[src/rtl/sy_pkg.sv]
// Shared core types and constants used by the writeback stage.
package sy_pkg;

    // GPR data width and register-file geometry.
    localparam int unsigned DWTH      = 32;
    localparam int unsigned REG_IDX_W = 5;
    localparam int unsigned NUM_REGS  = 32;

    // Register-file write request as carried through the MDU result buffer.
    typedef struct packed {
        logic [REG_IDX_W-1:0] idx;
        logic [DWTH-1:0]      data;
    } wbk_req_t;

    // Owner of the single register-file write slot in a given cycle.
    typedef enum logic [1:0] {
        SlotNone = 2'd0,
        SlotAlu  = 2'd1,
        SlotMdu  = 2'd2
    } slot_sel_e;

    // One-hot decode of a register index; x0 maps to all-zeros so it can
    // never be marked busy or cleared.
    function automatic logic [NUM_REGS-1:0] idx_onehot(input logic [REG_IDX_W-1:0] idx);
        logic [NUM_REGS-1:0] vec;
        vec = '0;
        if (idx != '0) begin
            vec[idx] = 1'b1;
        end
        return vec;
    endfunction

endpackage

[src/rtl/sy_ppl_wbk_fifo.sv]
// Generic synchronous FIFO. Only pointers and count are reset; storage is not.
module sy_ppl_wbk_fifo #(
    parameter int unsigned DEPTH = 2,   // power of two, >= 2
    parameter type         T     = logic
) (
    input  logic clk_i,
    input  logic rst_i,        // synchronous, active-low
    input  logic push_i,
    input  T     push_data_i,
    input  logic pop_i,
    output logic full_o,
    output logic empty_o,
    output T     head_o
);

    localparam int unsigned PTR_W = $clog2(DEPTH);
    localparam int unsigned CNT_W = PTR_W + 1;

    T                 mem_q [DEPTH];
    logic [PTR_W-1:0] wr_ptr_q, wr_ptr_d;
    logic [PTR_W-1:0] rd_ptr_q, rd_ptr_d;
    logic [CNT_W-1:0] cnt_q,    cnt_d;
    logic             push_ok;
    logic             pop_ok;

    assign full_o  = (cnt_q == CNT_W'(DEPTH));
    assign empty_o = (cnt_q == '0);
    assign head_o  = mem_q[rd_ptr_q];

    // Requests that would overflow or underflow are ignored.
    assign push_ok = push_i & ~full_o;
    assign pop_ok  = pop_i & ~empty_o;

    // Next-state for pointers and occupancy; pointers wrap at DEPTH by width.
    always_comb begin
        wr_ptr_d = wr_ptr_q;
        rd_ptr_d = rd_ptr_q;
        cnt_d    = cnt_q;
        if (push_ok) begin
            wr_ptr_d = wr_ptr_q + PTR_W'(1);
        end
        if (pop_ok) begin
            rd_ptr_d = rd_ptr_q + PTR_W'(1);
        end
        case ({push_ok, pop_ok})
            2'b10:   cnt_d = cnt_q + CNT_W'(1);
            2'b01:   cnt_d = cnt_q - CNT_W'(1);
            default: cnt_d = cnt_q;
        endcase
    end

    // Pointer and count registers with synchronous active-low reset.
    always_ff @(posedge clk_i) begin
        if (!rst_i) begin
            wr_ptr_q <= '0;
            rd_ptr_q <= '0;
            cnt_q    <= '0;
        end else begin
            wr_ptr_q <= wr_ptr_d;
            rd_ptr_q <= rd_ptr_d;
            cnt_q    <= cnt_d;
        end
    end

    // Entry storage, written on accepted push only.
    always_ff @(posedge clk_i) begin
        if (push_ok) begin
            mem_q[wr_ptr_q] <= push_data_i;
        end
    end

endmodule

[src/rtl/sy_ppl_wbk.sv]
// Writeback stage: arbitrates the single register-file write port between the
// never-stalled ALU and the buffered MDU, and tracks pending MDU destinations.
module sy_ppl_wbk
    import sy_pkg::*;
#(
    parameter int unsigned MDU_FIFO_DEPTH = 2
) (
    input  logic                 clk_i,
    input  logic                 rst_i,                 // synchronous, active-low

    input  logic                 alu_wbk__rdst_en_i,
    input  logic [REG_IDX_W-1:0] alu_wbk__rdst_idx_i,
    input  logic [DWTH-1:0]      alu_wbk__rdst_data_i,

    input  logic                 mdu_wbk__vld_i,
    output logic                 wbk_mdu__rdy_o,
    input  logic [REG_IDX_W-1:0] mdu_wbk__rdst_idx_i,
    input  logic [DWTH-1:0]      mdu_wbk__rdst_data_i,

    input  logic                 dec_wbk__mdu_issue_i,
    input  logic [REG_IDX_W-1:0] dec_wbk__mdu_rd_idx_i,
    input  logic [REG_IDX_W-1:0] dec_wbk__rs1_idx_i,
    input  logic [REG_IDX_W-1:0] dec_wbk__rs2_idx_i,
    output logic                 wbk_dec__rs_busy_o,

    output logic                 wbk_reg__rdst_en_o,
    output logic [REG_IDX_W-1:0] wbk_reg__rdst_idx_o,
    output logic [DWTH-1:0]      wbk_reg__rdst_data_o
);

    wbk_req_t             mdu_req;
    wbk_req_t             fifo_head;
    logic                 fifo_full;
    logic                 fifo_empty;
    logic                 fifo_push;
    logic                 fifo_pop;
    slot_sel_e            slot_sel;

    logic                 rdst_en_q,   rdst_en_d;
    logic [REG_IDX_W-1:0] rdst_idx_q,  rdst_idx_d;
    logic [DWTH-1:0]      rdst_data_q, rdst_data_d;

    logic [NUM_REGS-1:0]  busy_q, busy_d;
    logic [NUM_REGS-1:0]  busy_set;
    logic [NUM_REGS-1:0]  busy_clr;

    // ------------------------------------------------------------------
    // MDU result buffer
    // ------------------------------------------------------------------
    assign mdu_req.idx  = mdu_wbk__rdst_idx_i;
    assign mdu_req.data = mdu_wbk__rdst_data_i;

    // Ready depends only on current occupancy; a full buffer never accepts,
    // even if the head is popped in the same cycle.
    assign wbk_mdu__rdy_o = ~fifo_full;
    assign fifo_push      = mdu_wbk__vld_i & ~fifo_full;

    sy_ppl_wbk_fifo #(
        .DEPTH (MDU_FIFO_DEPTH),
        .T     (wbk_req_t)
    ) u_mdu_fifo (
        .clk_i       (clk_i),
        .rst_i       (rst_i),
        .push_i      (fifo_push),
        .push_data_i (mdu_req),
        .pop_i       (fifo_pop),
        .full_o      (fifo_full),
        .empty_o     (fifo_empty),
        .head_o      (fifo_head)
    );

    // ------------------------------------------------------------------
    // Slot arbitration and output-register next state
    // ------------------------------------------------------------------
    // ALU to a real register wins; ALU to x0 is dropped and frees the slot.
    always_comb begin
        slot_sel = SlotNone;
        if (alu_wbk__rdst_en_i && (alu_wbk__rdst_idx_i != '0)) begin
            slot_sel = SlotAlu;
        end else if (!fifo_empty) begin
            slot_sel = SlotMdu;
        end
    end

    assign fifo_pop = (slot_sel == SlotMdu);

    // Load the winner; a popped x0 entry is consumed without a write.
    always_comb begin
        rdst_en_d   = 1'b0;
        rdst_idx_d  = rdst_idx_q;
        rdst_data_d = rdst_data_q;
        unique case (slot_sel)
            SlotAlu: begin
                rdst_en_d   = 1'b1;
                rdst_idx_d  = alu_wbk__rdst_idx_i;
                rdst_data_d = alu_wbk__rdst_data_i;
            end
            SlotMdu: begin
                if (fifo_head.idx != '0) begin
                    rdst_en_d   = 1'b1;
                    rdst_idx_d  = fifo_head.idx;
                    rdst_data_d = fifo_head.data;
                end
            end
            default: ;
        endcase
    end

    // Register-file write port register.
    always_ff @(posedge clk_i) begin
        if (!rst_i) begin
            rdst_en_q   <= 1'b0;
            rdst_idx_q  <= '0;
            rdst_data_q <= '0;
        end else begin
            rdst_en_q   <= rdst_en_d;
            rdst_idx_q  <= rdst_idx_d;
            rdst_data_q <= rdst_data_d;
        end
    end

    assign wbk_reg__rdst_en_o   = rdst_en_q;
    assign wbk_reg__rdst_idx_o  = rdst_idx_q;
    assign wbk_reg__rdst_data_o = rdst_data_q;

    // ------------------------------------------------------------------
    // Busy scoreboard
    // ------------------------------------------------------------------
    // Clear when the MDU entry enters the output register; the regfile bypass
    // covers the following cycle. A same-edge new issue re-sets the bit.
    always_comb begin
        busy_set = '0;
        busy_clr = '0;
        if (dec_wbk__mdu_issue_i) begin
            busy_set = idx_onehot(dec_wbk__mdu_rd_idx_i);
        end
        if (slot_sel == SlotMdu) begin
            busy_clr = idx_onehot(fifo_head.idx);
        end
        busy_d = (busy_q & ~busy_clr) | busy_set;
    end

    // Busy vector register.
    always_ff @(posedge clk_i) begin
        if (!rst_i) begin
            busy_q <= '0;
        end else begin
            busy_q <= busy_d;
        end
    end

    // Hazard query straight off the registered scoreboard.
    assign wbk_dec__rs_busy_o =
        ((dec_wbk__rs1_idx_i != '0) & busy_q[dec_wbk__rs1_idx_i]) |
        ((dec_wbk__rs2_idx_i != '0) & busy_q[dec_wbk__rs2_idx_i]);

    // Decode must not issue to a destination that is still pending, unless
    // that destination is being retired on this very edge.
    a_no_busy_reissue : assert property (
        @(posedge clk_i) disable iff (!rst_i)
        (dec_wbk__mdu_issue_i && (dec_wbk__mdu_rd_idx_i != '0)) |->
            (!busy_q[dec_wbk__mdu_rd_idx_i] || busy_clr[dec_wbk__mdu_rd_idx_i])
    );

endmodule

[config.mk]
export PLATFORM = ihp-sg13g2
export DESIGN_NAME = sy_ppl_wbk
export DESIGN_NICKNAME = d
export VERILOG_FILES = /design/src/rtl/sy_pkg.sv /design/src/rtl/sy_ppl_wbk_fifo.sv /design/src/rtl/sy_ppl_wbk.sv
export SDC_FILE = /design/constraint.sdc
export NUM_CORES = 1
export LEC_CHECK = 0
export BUFFER_PORTS_ARGS = -buffer_cell sg13g2_buf_2
export CAP_MARGIN = 5
export CORE_MARGIN = 24
export CORE_UTILIZATION = 55
export DETAILED_ROUTE_END_ITERATION = 12
export GPL_TIMING_DRIVEN = 0
export PLACE_DENSITY = 0.88
export SYNTH_ARGS = -nofsm -noshare
export SYNTH_HDL_FRONTEND = slang
export SYNTH_SLANG_ARGS = --single-unit
[constraint.sdc]
create_clock -name clk_i -period 1.55 [get_ports clk_i]
set_input_delay 0.155 -clock clk_i [delete_from_list [all_inputs] [get_ports clk_i]]
set_output_delay 0.155 -clock clk_i [all_outputs]
set_load 0.005 [all_outputs]
==> results of run 1 <==
-- cells by family after synthesis --
logic type / Yosys count
buffers and inverters: 100
AO/OA/AOI/OAI: 162
other: 1
AND/OR/NAND/NOR: 194
multiplexers: 127
flip-flops: 148
XOR/XNOR: 2
-- Yosys cell counts --
cell type  count
dfrbpq_1     148
mux2_1       115
o21ai_1      108
a21oi_1       46
inv_1         43
nand2b_1      43
nand2_1       41
nand3_1       40
buf_1         27
buf_2         23
nor2_1        15
nor3_1        12
mux4_1        10
nor2b_1       10
nand4_1        9
nor4_1         7
a22oi_1        4
and3_1         4
nand3b_1       4
or2_1          4
and4_1         3
buf_16         3
a221oi_1       2
buf_4          2
buf_8          2
mux2_2         2
a21o_2         1
a21oi_2        1
and2_1         1
or4_1          1
tiehi          1
xnor2_1        1
xor2_1         1
-- state kept, by name, summed over array words and instances (netlist names), named ones only --
name                  flops
wbk_reg__rdst_idx_o       5
u_mdu_fifo.wr_ptr_q       1
u_mdu_fifo.cnt_q          2
wbk_reg__rdst_data_o     32
u_mdu_fifo.mem_q         74
wbk_reg__rdst_en_o        1
u_mdu_fifo.rd_ptr_q       1
busy_q                   31
-- worst register-to-register path: stages, from the launching register on --
cell and delay (ns):
dfrbpq_1 0.24, inv_1 0.12, nand2_2 0.09, nand2_1 0.13
nor2_1 0.11, buf_2 0.17, buf_8 0.13, buf_2 0.12
buf_4 0.16, mux2_1 0.19
-- power breakdown --
group	total, mW	internal [mW]	switching [mW]
Clock	4.51	3.08	1.42
Sequential	6.14	5.91	0.233
Combinational	1.82	1.03	0.788
Total	12.5	10.0	2.44
-- metal layers --
layer	routed length [um]	up-vias	part of all wire	track usage
Metal4	3400	5	0.089	0.0133
Metal5	19	-	0.00050	0
Metal3	15100	405	0.40	0.168
Metal1	-	3473	-	-
Metal2	19700	3475	0.52	0.305
-- worst paths after layout --
| check | from | to | cells past startpoint |
|---|---|---|---|
| max | u_mdu_fifo.cnt_q[0] | u_mdu_fifo.mem_q[0][25] | 9 |
| min | alu_wbk__rdst_idx_i[2] | wbk_reg__rdst_idx_o[2] | 3 |
| max reg2reg | u_mdu_fifo.cnt_q[0] | u_mdu_fifo.mem_q[0][25] | 9 |
| min reg2reg | wbk_reg__rdst_idx_o[4] | wbk_reg__rdst_idx_o[4] | 2 |
-- stage by stage --
stage | area, um^2 | setup slack, ns | total power [mW] | instances
final | 19500 | -0.0222 | 12.5 | 1196
after CTS | 19300 | 0.00808 | 12.3 | 1189
after detailed placement | 16400 | -0.542 | 7.67 | 1054
after global placement | 16100 | 0.115 | 7.55 | 1008
after floorplan | 14900 | 0.257 | 7.16 | 881
after global routing | 19500 | -0.0527 | 12.8 | 1196
-- repair_timing --
item / in CTS / in global routing
pin swaps: 2 / 3
hold endpoints to repair: 107 / 0
resized for setup: 29 / 23
setup buffers: 5 / 9
setup endpoints to repair: 84 / 74
hold buffers: 70 / 0
cloned: 0 / 0
-- area by class of cell --
| cell class | count | area [um^2] | area share |
|---|---|---|---|
| clock inverters | 12 | 65.3 | 0.00335 |
| flip-flops and latches | 148 | 7250 | 0.372 |
| inverters | 43 | 234 | 0.0120 |
| repair buffers | 257 | 3030 | 0.156 |
| tie cells | 148 | 1070 | 0.0552 |
| multi-input cells | 485 | 5790 | 0.297 |
| clock buffers | 49 | 1500 | 0.0772 |
| plain buffers | 54 | 526 | 0.0270 |
==> metrics, run 1 <==
status complete, but fails checks; failing checks max-fanout violations, negative setup slack; post-route setup slack -0.0222 ns; final RePlAce weighted congestion between 0.5 and 0.6; PortBufs 127; CTS tree built; Hold Fails Final Rpt 0; Clk pin slew, worst setup/hold paths approximately 0.030 ns; Post-Route Skew around 0.011 ns; post-synthesis simple-gate area fraction 0.125; Tot GR Track Use 0.118; worst-margin pin slew roughly 0.4 ns; die area 0.0428 mm^2; CTS Buffer Depth 3; layout cell share with drive strength beyond 1 0.199; grt ovf 0; R2R setup slack -0.02 ns; Min Hold Slack between 0.03 and 0.04 ns; relative max-transition margin 0.840; register area share after synthesis 0.522; post-DP HPWL around 25,000 um; setup tns final -0.155 ns; final WL roughly 38,000 um; Clock Sinks 148; Layout fillers ~880; Starting Density 0.565; CP Max Fanout 8; Detail Route Antenna Nets 0; most frequent cells in the layout 161 x buf_2, 148 x tiehi, 147 x dfrbpq_1, 115 x mux2_1, 108 x o21ai_1; Root Driver buf_8; worst hold-check path type primary input to flop; # DRC 0; via count 7,358; # Taps 0; num ports roughly 130; crit-path most repeated cell buf_2; Leakage 500 nW; Syn Inst Count 734; most common cell after layout, fill and taps aside buf_2; first-pass GRT wire length 55,600 um; Die H 207 um; critical setup path kind flop to flop; mean area per synthesized cell between 15 and 20 um^2; core area roughly 0.025 mm^2; Die X approximately 210 um; vias in the first global route around 7.4k; RSZ-0062 raised after global routing true; Slowest cell on crit path dfrbpq_1; delay-heaviest family, CP buffers and inverters; number of H-tree levels 5; post-synthesis mux area share 0.181; area grow syn2layout 40.3%; startpoint type of the worst setup path flop; post-synth top area share 0.522; synth warn 1; diode count 0; WP data required between 1.5 and 2 ns; Synth Cell Area 0.0139 mm^2; xor/xnor share of the synthesized area 0.00209; compound-gate portion of the synthesized area 0.108; post-synth top area cell dfrbpq_1; Worst Setup End Kind flop; Slowest Stage Delay on Critical Path approximately 0.24 ns; Max rail drop VDD 0.00964 V; count of cell types in the netlist 33; largest net degree at the start of global routing 17; largest cells by area after synthesis dfrbpq_1 52%, mux2_1 15%, o21ai_1 7.1%; DR WL/cell 32.0 um; final setup vio count 15; Layout Utilization 0.793; CP bufs+invs 5; Final period util 1.01; Fmax achieved 636 MHz; Max-Cap Viols 0; number of synthesized register bits between 100 and 150; min cycle time layout approximately 1.6 ns; max-slew violation count 0; initial antenna violation count 0; first-pass detailed-route iteration total 5; Clk Latency, worst-skew pair 0.37 ns; DRT iter0 DRCs roughly 620; Power per Cell Area around 640 mW/mm^2; largest family of logic cells by synthesized area multiplexers; Vias/cell ~6.2; crit path cell chain inv_1 -> nand2_2 -> nand2_1 -> nor2_1 -> buf_2 -> buf_8 -> buf_2 -> buf_4 -> mux2_1; nets between 1k and 1.5k; max-fanout violation count 1; Worst EP arrival approximately 1.8 ns; Rows just over 40; CTS Buf Count 49
No activity file was read; power rests on OpenSTA's default activity.
==> inputs of run 2 (changes only) <==
--- a/config.mk
+++ b/config.mk
@@ -11,7 +11,8 @@
 export CORE_UTILIZATION = 55
 export DETAILED_ROUTE_END_ITERATION = 12
 export GPL_TIMING_DRIVEN = 0
-export PLACE_DENSITY = 0.88
+export PLACE_DENSITY = 0.87
+export RECOVER_POWER = 50
 export SYNTH_ARGS = -nofsm -noshare
 export SYNTH_HDL_FRONTEND = slang
 export SYNTH_SLANG_ARGS = --single-unit
==> constraint.sdc (replaced) <==
create_clock -name clk_i -period 1.8 [get_ports clk_i]
set_input_delay 0.18 -clock clk_i [delete_from_list [all_inputs] [get_ports clk_i]]
set_output_delay 0.18 -clock clk_i [all_outputs]
set_load 0.005 [all_outputs]
==> metrics, run 2 (synthesis gave the netlist of run 1 again) <==
area grow syn2layout 34.8%; most frequent cells in the layout 148 x dfrbpq_1, 148 x tiehi, 115 x mux2_1, 112 x buf_1; Die X 207 um (unchanged); initial antenna violation count 0 (unchanged); Placed Area 0.0164 mm^2 (unchanged); nets 1,245 (-2.7%); Worst Setup End Kind flop; design area 0.0187 mm^2 (-3.9%); Reg with most FFs u_mdu_fifo.mem_q; Pint 8.52 mW (-15%); Min Hold Slack 0.0178 ns (-0.0202 ns); routed length on Metal3 15,100 um (-0.26%); Worst EP arrival 1.95 ns (+0.13 ns); Net Sw Frac 0.193 (-0.00335); Clk pwr share 0.364 (+0.002); Max rail drop VDD 0.00457 V (-53%); diode count 0 (unchanged); core area 0.0245 mm^2 (unchanged); grt ovf 0 (unchanged); Clk pin slew, worst setup/hold paths 0.03 ns (about the same); # DRC 0 (unchanged); Metal2 wire length 19,100 um (-3.4%); vias in the first global route 7,090 (-3.6%); Tot GR Track Use 0.110 (-0.00751); CTS Buffer Depth 3 (unchanged); CP Max Fanout 8 (unchanged); number of H-tree levels 5 (unchanged); post-DP HPWL 25,100 um (-0.99%); Clk Latency, worst-skew pair 0.37 ns (about the same); Layout fillers 986 (+12%); Power per Cell Area 564 mW/mm^2 (-12%); max-fanout violation count 1 (unchanged); Hold Fails Final Rpt 0 (unchanged); via count 7,067 (-4.0%); Logic pwr share 0.135 (-0.011); Max-Cap Viols 0 (unchanged); failing checks max-fanout violations; first-pass GRT wire length 52,800 um (-5.1%); WP data required 2.02 ns (+0.23 ns); # Taps 0 (unchanged); WL Metal4 1600 um (-53%); Detail Route Antenna Nets 0 (unchanged); Die H 207 um (unchanged); sw power 2.03 mW (-17%); Clock Sinks 148 (unchanged); Starting Density 0.565 (unchanged); largest net degree at the start of global routing 17 (unchanged); Fmax achieved 580 MHz (-8.7%); startpoint type of the worst setup path flop; final WL 35,800 um (-6.6%); Seq pwr share 0.500 (+0.007); PortBufs 127 (unchanged); Vias/cell 6.09 (-1.1%); die area 0.0428 mm^2 (unchanged); worst hold-check path type primary input to flop; Final period util 0.957 (-0.0573); worst-margin pin slew 0.402 ns (+0.000910 ns); max reg flops 74 (unchanged); DR WL/cell 30.8 um (-3.8%); post-layout power 10.6 mW (-15%); critical setup path kind flop to flop; layout cell share with drive strength beyond 1 0.149 (-0.0500); final setup vio count 0 (-15); final RePlAce weighted congestion 0.541 (-1.1%); status complete, but fails checks; DRT iter0 DRCs 488 (-22%); Post-Route Skew 0.0127 ns (+0.00172 ns); num ports 134 (unchanged); Leakage 521 nW (+4.3%); CTS tree built; max-slew violation count 0 (unchanged); relative max-transition margin 0.840 (about the same); min cycle time layout 1.72 ns (+0.151 ns); Rows 41 (unchanged); Root Driver buf_8; first-pass detailed-route iteration total 4 (-1); CTS Buf Count 49 (unchanged); setup tns final 0 ns (+0.155 ns)
-- run 2: changes by cell type in the layout (fill, tap and decap cells not counted), moves of 2 or more --
cell	change
buf_8	-2
dlygate4sd3_1	-25
buf_16	-3
buf_4	-5
buf_2	-53
buf_1	+53
-- run 2: final timing paths --
kind	startpoint	end	slack (ns)	depth (start not counted)
worst min register to register	wbk_reg__rdst_idx_o[4]	wbk_reg__rdst_idx_o[4]	0.30	2
worst min-delay path	mdu_wbk__rdst_idx_i[3]	u_mdu_fifo.mem_q[0][35]	0.02	2
worst max-delay path	flop	wbk_reg__rdst_data_o[23]	0.08	11
worst max register to register	flop	wbk_reg__rdst_data_o[23]	0.08	11
-- run 2: critical path: stages (launching register included) --
cell and delay (ns):
dfrbpq_1 0.21, buf_16 0.10, mux2_2 0.20, or2_1 0.12, o21ai_1 0.12, buf_4 0.15
buf_16 0.08, buf_4 0.14, buf_16 0.10, buf_4 0.12, mux2_1 0.18, o21ai_1 0.09
-- run 2: power by group through the flow --
stage / combinational, mW / sequential (mW) / clock, mW
3_5_place_dp: 1.30 / 5.29 / 0
3_3_place_gp: 1.23 / 5.27 / 0
2_1_floorplan: 0.932 / 5.23 / 0
5_1_grt: 1.53 / 5.31 / 3.99
4_1_cts: 1.38 / 5.27 / 3.82
6_report: 1.43 / 5.28 / 3.84
-- run 2: repair_timing --
item	in CTS	in global routing
hold buffers	42	3
setup buffers	0	1
endpoints found under the setup margin	30	65
endpoints found under the hold margin	48	4
resized for setup	5	10
-- run 2: routing by layer --
layer | GRT usage | up-vias | share of wire
Metal4 | 0.00281 | 0 | 0.045
Metal2 | 0.286 | 3361 | 0.53
Metal3 | 0.165 | 297 | 0.42
Metal5 | 0 | - | 0
Metal1 | - | 3409 | -
-- run 2: area by class of cell --
type	count	area, um^2	share of cell area
clock buffer	49	1500	0.0804
buffer	57	602	0.0322
inverter	43	234	0.0125
multi-input combinational	485	5780	0.309
timing repair buffer	219	2200	0.117
sequential	148	7250	0.388
clock inverter	12	65.3	0.00349
tie	148	1070	0.0574
-- run 2: through the flow --
step | util | setup slack [ns] | instances
2_1_floorplan | - | 0.507 | 881
3_3_place_gp | 0.656 | 0.396 | 1008
3_5_place_dp | 0.669 | -0.237 | 1054
4_1_cts | 0.762 | 0.0431 | 1157
5_1_grt | 0.762 | -0.00235 | 1161
6_report | 0.762 | 0.0773 | 1161
==> inputs of run 3 (changes only) <==
--- a/config.mk
+++ b/config.mk
@@ -15,4 +15,5 @@
 export RECOVER_POWER = 50
 export SYNTH_ARGS = -nofsm -noshare
 export SYNTH_HDL_FRONTEND = slang
+export SYNTH_HIERARCHICAL = 1
 export SYNTH_SLANG_ARGS = --single-unit
==> metrics, run 3 <==
via count 7,095 (+0.40%); Synth Cell Area 0.0141 mm^2 (+1.7%); Fmax achieved 566 MHz (-2.5%); crit path cell chain buf_8 -> buf_16 -> buf_16 -> mux2_1 -> buf_8 -> or3_1 -> nor3_2 -> o21ai_1 -> buf_4 -> buf_8 -> buf_16 -> buf_2 -> buf_2 -> a21oi_1; Rows 41 (unchanged); critical setup path kind flop to flop; final setup vio count 0 (unchanged); Logic pwr share 0.159 (+0.024); Clk Latency, worst-skew pair 0.37 ns (about the same); Clock Sinks 148 (unchanged); Clk pwr share 0.345 (-0.019); core area 0.0248 mm^2 (+0.91%); # DRC 0 (unchanged); number of H-tree levels 5 (unchanged); DRT iter0 DRCs 577 (+18%); worst-margin pin slew 0.359 ns (-0.0427 ns); register area share after synthesis 0.514 (-0.00873); Clk pin slew, worst setup/hold paths 0.03 ns (about the same); count leader, synth dfrbpq_1; design area 0.0191 mm^2 (+2.2%); status complete, but fails checks; failing checks max-fanout violations; Slowest Stage Delay on Critical Path 0.20 ns (about the same); top cells by count, synth 148 x dfrbpq_1, 123 x o21ai_1, 115 x mux2_1; Worst Setup End Kind flop; Post-Route Skew 0.0131 ns (+0.000353 ns); CP Max Fanout 8 (unchanged); largest cells by area after synthesis dfrbpq_1 51%, mux2_1 15%, o21ai_1 7.9%; post-synth top area share 0.514 (-0.00873); count of cell types in the netlist 36 (+9.1%); Layout Utilization 0.772 (+0.00947); Power per Cell Area 590 mW/mm^2 (+4.7%); Slowest cell on crit path dfrbpq_2; mean area per synthesized cell 20.2 um^2 (+6.9%); max-fanout violation count 1 (unchanged); Max-Cap Viols 0 (unchanged); grt ovf 0 (unchanged); max-slew violation count 0 (unchanged); final WL 37,500 um (+4.9%); Net Sw Frac 0.207 (+0.0140); WP data required 2.04 ns (+0.02 ns); routed length on Metal3 14,900 um (-1.2%); post-layout power 11.3 mW (+6.9%); Seq pwr share 0.496 (-0.004); Hold Fails Final Rpt 0 (unchanged); CTS Buffer Depth 3 (unchanged); worst hold-check path type primary input to flop; post-synth top area cell dfrbpq_1; Reg with most FFs u_mdu_fifo/mem_q; number of synthesized register bits 148 (unchanged); Die X 208 um (+0.65%); most common cell after layout, fill and taps aside tiehi; nets 1,209 (-2.9%); Pint 8.95 mW (+5.1%); die area 0.0434 mm^2 (+1.3%); RSZ-0062 raised after global routing true; final RePlAce weighted congestion 0.520 (-3.9%); initial antenna violation count 0 (unchanged); Die H 208 um (+0.65%); area grow syn2layout 35.4%; Syn Inst Count 698 (-4.9%); Vias/cell 6.31 (+3.6%); Metal2 wire length 19,500 um (+2.3%); relative max-transition margin 0.857 (+0.0170); Detail Route Antenna Nets 0 (unchanged); most frequent cells in the layout 148 x tiehi, 147 x dfrbpq_1, 132 x buf_2, 123 x o21ai_1, 112 x mux2_1; num ports 134 (unchanged); max reg flops 74 (unchanged); Starting Density 0.570 (+0.00443); top sig layer Metal5; Max rail drop VDD 0.0235 V (+410%); first-pass GRT wire length 52,000 um (-1.4%); sw power 2.33 mW (+15%); top_reg_cell synth dfrbpq_1; largest net degree at the start of global routing 17 (unchanged); Leakage 534 nW (+2.4%); Root Driver buf_8; DR WL/cell 33.3 um (+8.2%); vias in the first global route 6,878 (-3.0%); Worst EP arrival 2.01 ns (+0.06 ns); Final period util 0.982 (+0.0245); post-DP HPWL 24,900 um (-0.70%); # Taps 0 (unchanged); diode count 0 (unchanged); synth warn 4 (+3); PortBufs 128 (+0.79%); first-pass detailed-route iteration total 5 (+1); CTS tree built; min cycle time layout 1.77 ns (+0.0441 ns); layout cell share with drive strength beyond 1 0.207 (+0.0581); WL Metal4 3060 um (+92%); startpoint type of the worst setup path flop; Placed Area 0.0167 mm^2 (+1.3%); CTS Buf Count 49 (unchanged); Tot GR Track Use 0.109 (-0.00142)
[run 3: area by class of cell]
type / instances / area, um^2
flip-flops and latches: 148 / 7250
plain buffers: 53 / 907
multi-input cells: 477 / 5930
fillers: 914 / 5660
inverters: 16 / 96.2
repair buffers: 222 / 2280
clock inverters: 12 / 65.3
clock buffers: 49 / 1500
tie cells: 148 / 1070
[run 3: logic make-up (layout without fill, tap and decap cells)]
family                 after synthesis  in the layout  synth area share
XOR/XNOR                             1              1           0.00103
AND/OR/NAND/NOR                    158            158             0.112
other                                2            148           0.00103
buffers and inverters               71            352            0.0663
flip-flops                         148            148             0.514
multiplexers                       132            132             0.185
AO/OA/AOI/OAI                      186            186             0.121
[run 3: critical path: cells and delay by family (launching register included)]
family | cells | cell delay, ns
flip-flops | 1 | 0.20
multiplexers | 1 | 0.16
AO/OA/AOI/OAI | 2 | 0.21
buffers and inverters | 9 | 0.79
AND/OR/NAND/NOR | 2 | 0.26
[run 3: repair_timing]
item | in CTS | in global routing
setup buffers | 6 | 20
gates cloned | 0 | 0
pin swaps | 3 | 5
hold buffers | 21 | 6
gates resized for setup | 37 | 16
endpoints found under the setup margin | 126 | 65
endpoints found under the hold margin | 33 | 9
[run 3: through the flow]
| step | std cells | setup TNS (ns) | hold slack (ns) | worst slack (ns) |
|---|---|---|---|---|
| after floorplan | 844 | 0 | 0.294 | 0.260 |
| after global placement | 972 | -1.20 | 0.307 | -0.0535 |
| after detailed placement | 1015 | -50.21 | 0.311 | -1.06 |
| after CTS | 1101 | 0 | 0.00142 | 0.0118 |
| after global routing | 1125 | -0.105 | 0.000402 | -0.0354 |
| final | 1125 | 0 | 0.0193 | 0.0332 |
[run 3: layer usage]
layer   up-vias  track usage
Metal1     3345            -
Metal2     3339        0.285
Metal3      407        0.156
Metal4        4      0.00873
Metal5        -            0
[run 3: path summary, 6_finish.rpt]
path	start	slack, ns	end	cells after the start
max	flop	0.03	wbk_reg__rdst_data_o[13]	14
min	mdu_wbk__rdst_data_i[25]	0.02	u_mdu_fifo/mem_q[0][25]	2
max reg2reg	flop	0.03	wbk_reg__rdst_data_o[13]	14
min reg2reg	u_mdu_fifo/mem_q[0][18]	0.32	u_mdu_fifo/mem_q[0][18]	1
[run 3: power groups by stage]
| stage | Clock [mW] | Combinational, mW | Sequential (mW) |
|---|---|---|---|
| floorplan | 0 | 1.08 | 5.50 |
| finish | 3.89 | 1.79 | 5.60 |
| CTS | 3.87 | 1.66 | 5.57 |
| global route | 4.03 | 1.91 | 5.64 |
| global placement | 0 | 1.45 | 5.55 |
| detailed placement | 0 | 1.54 | 5.58 |
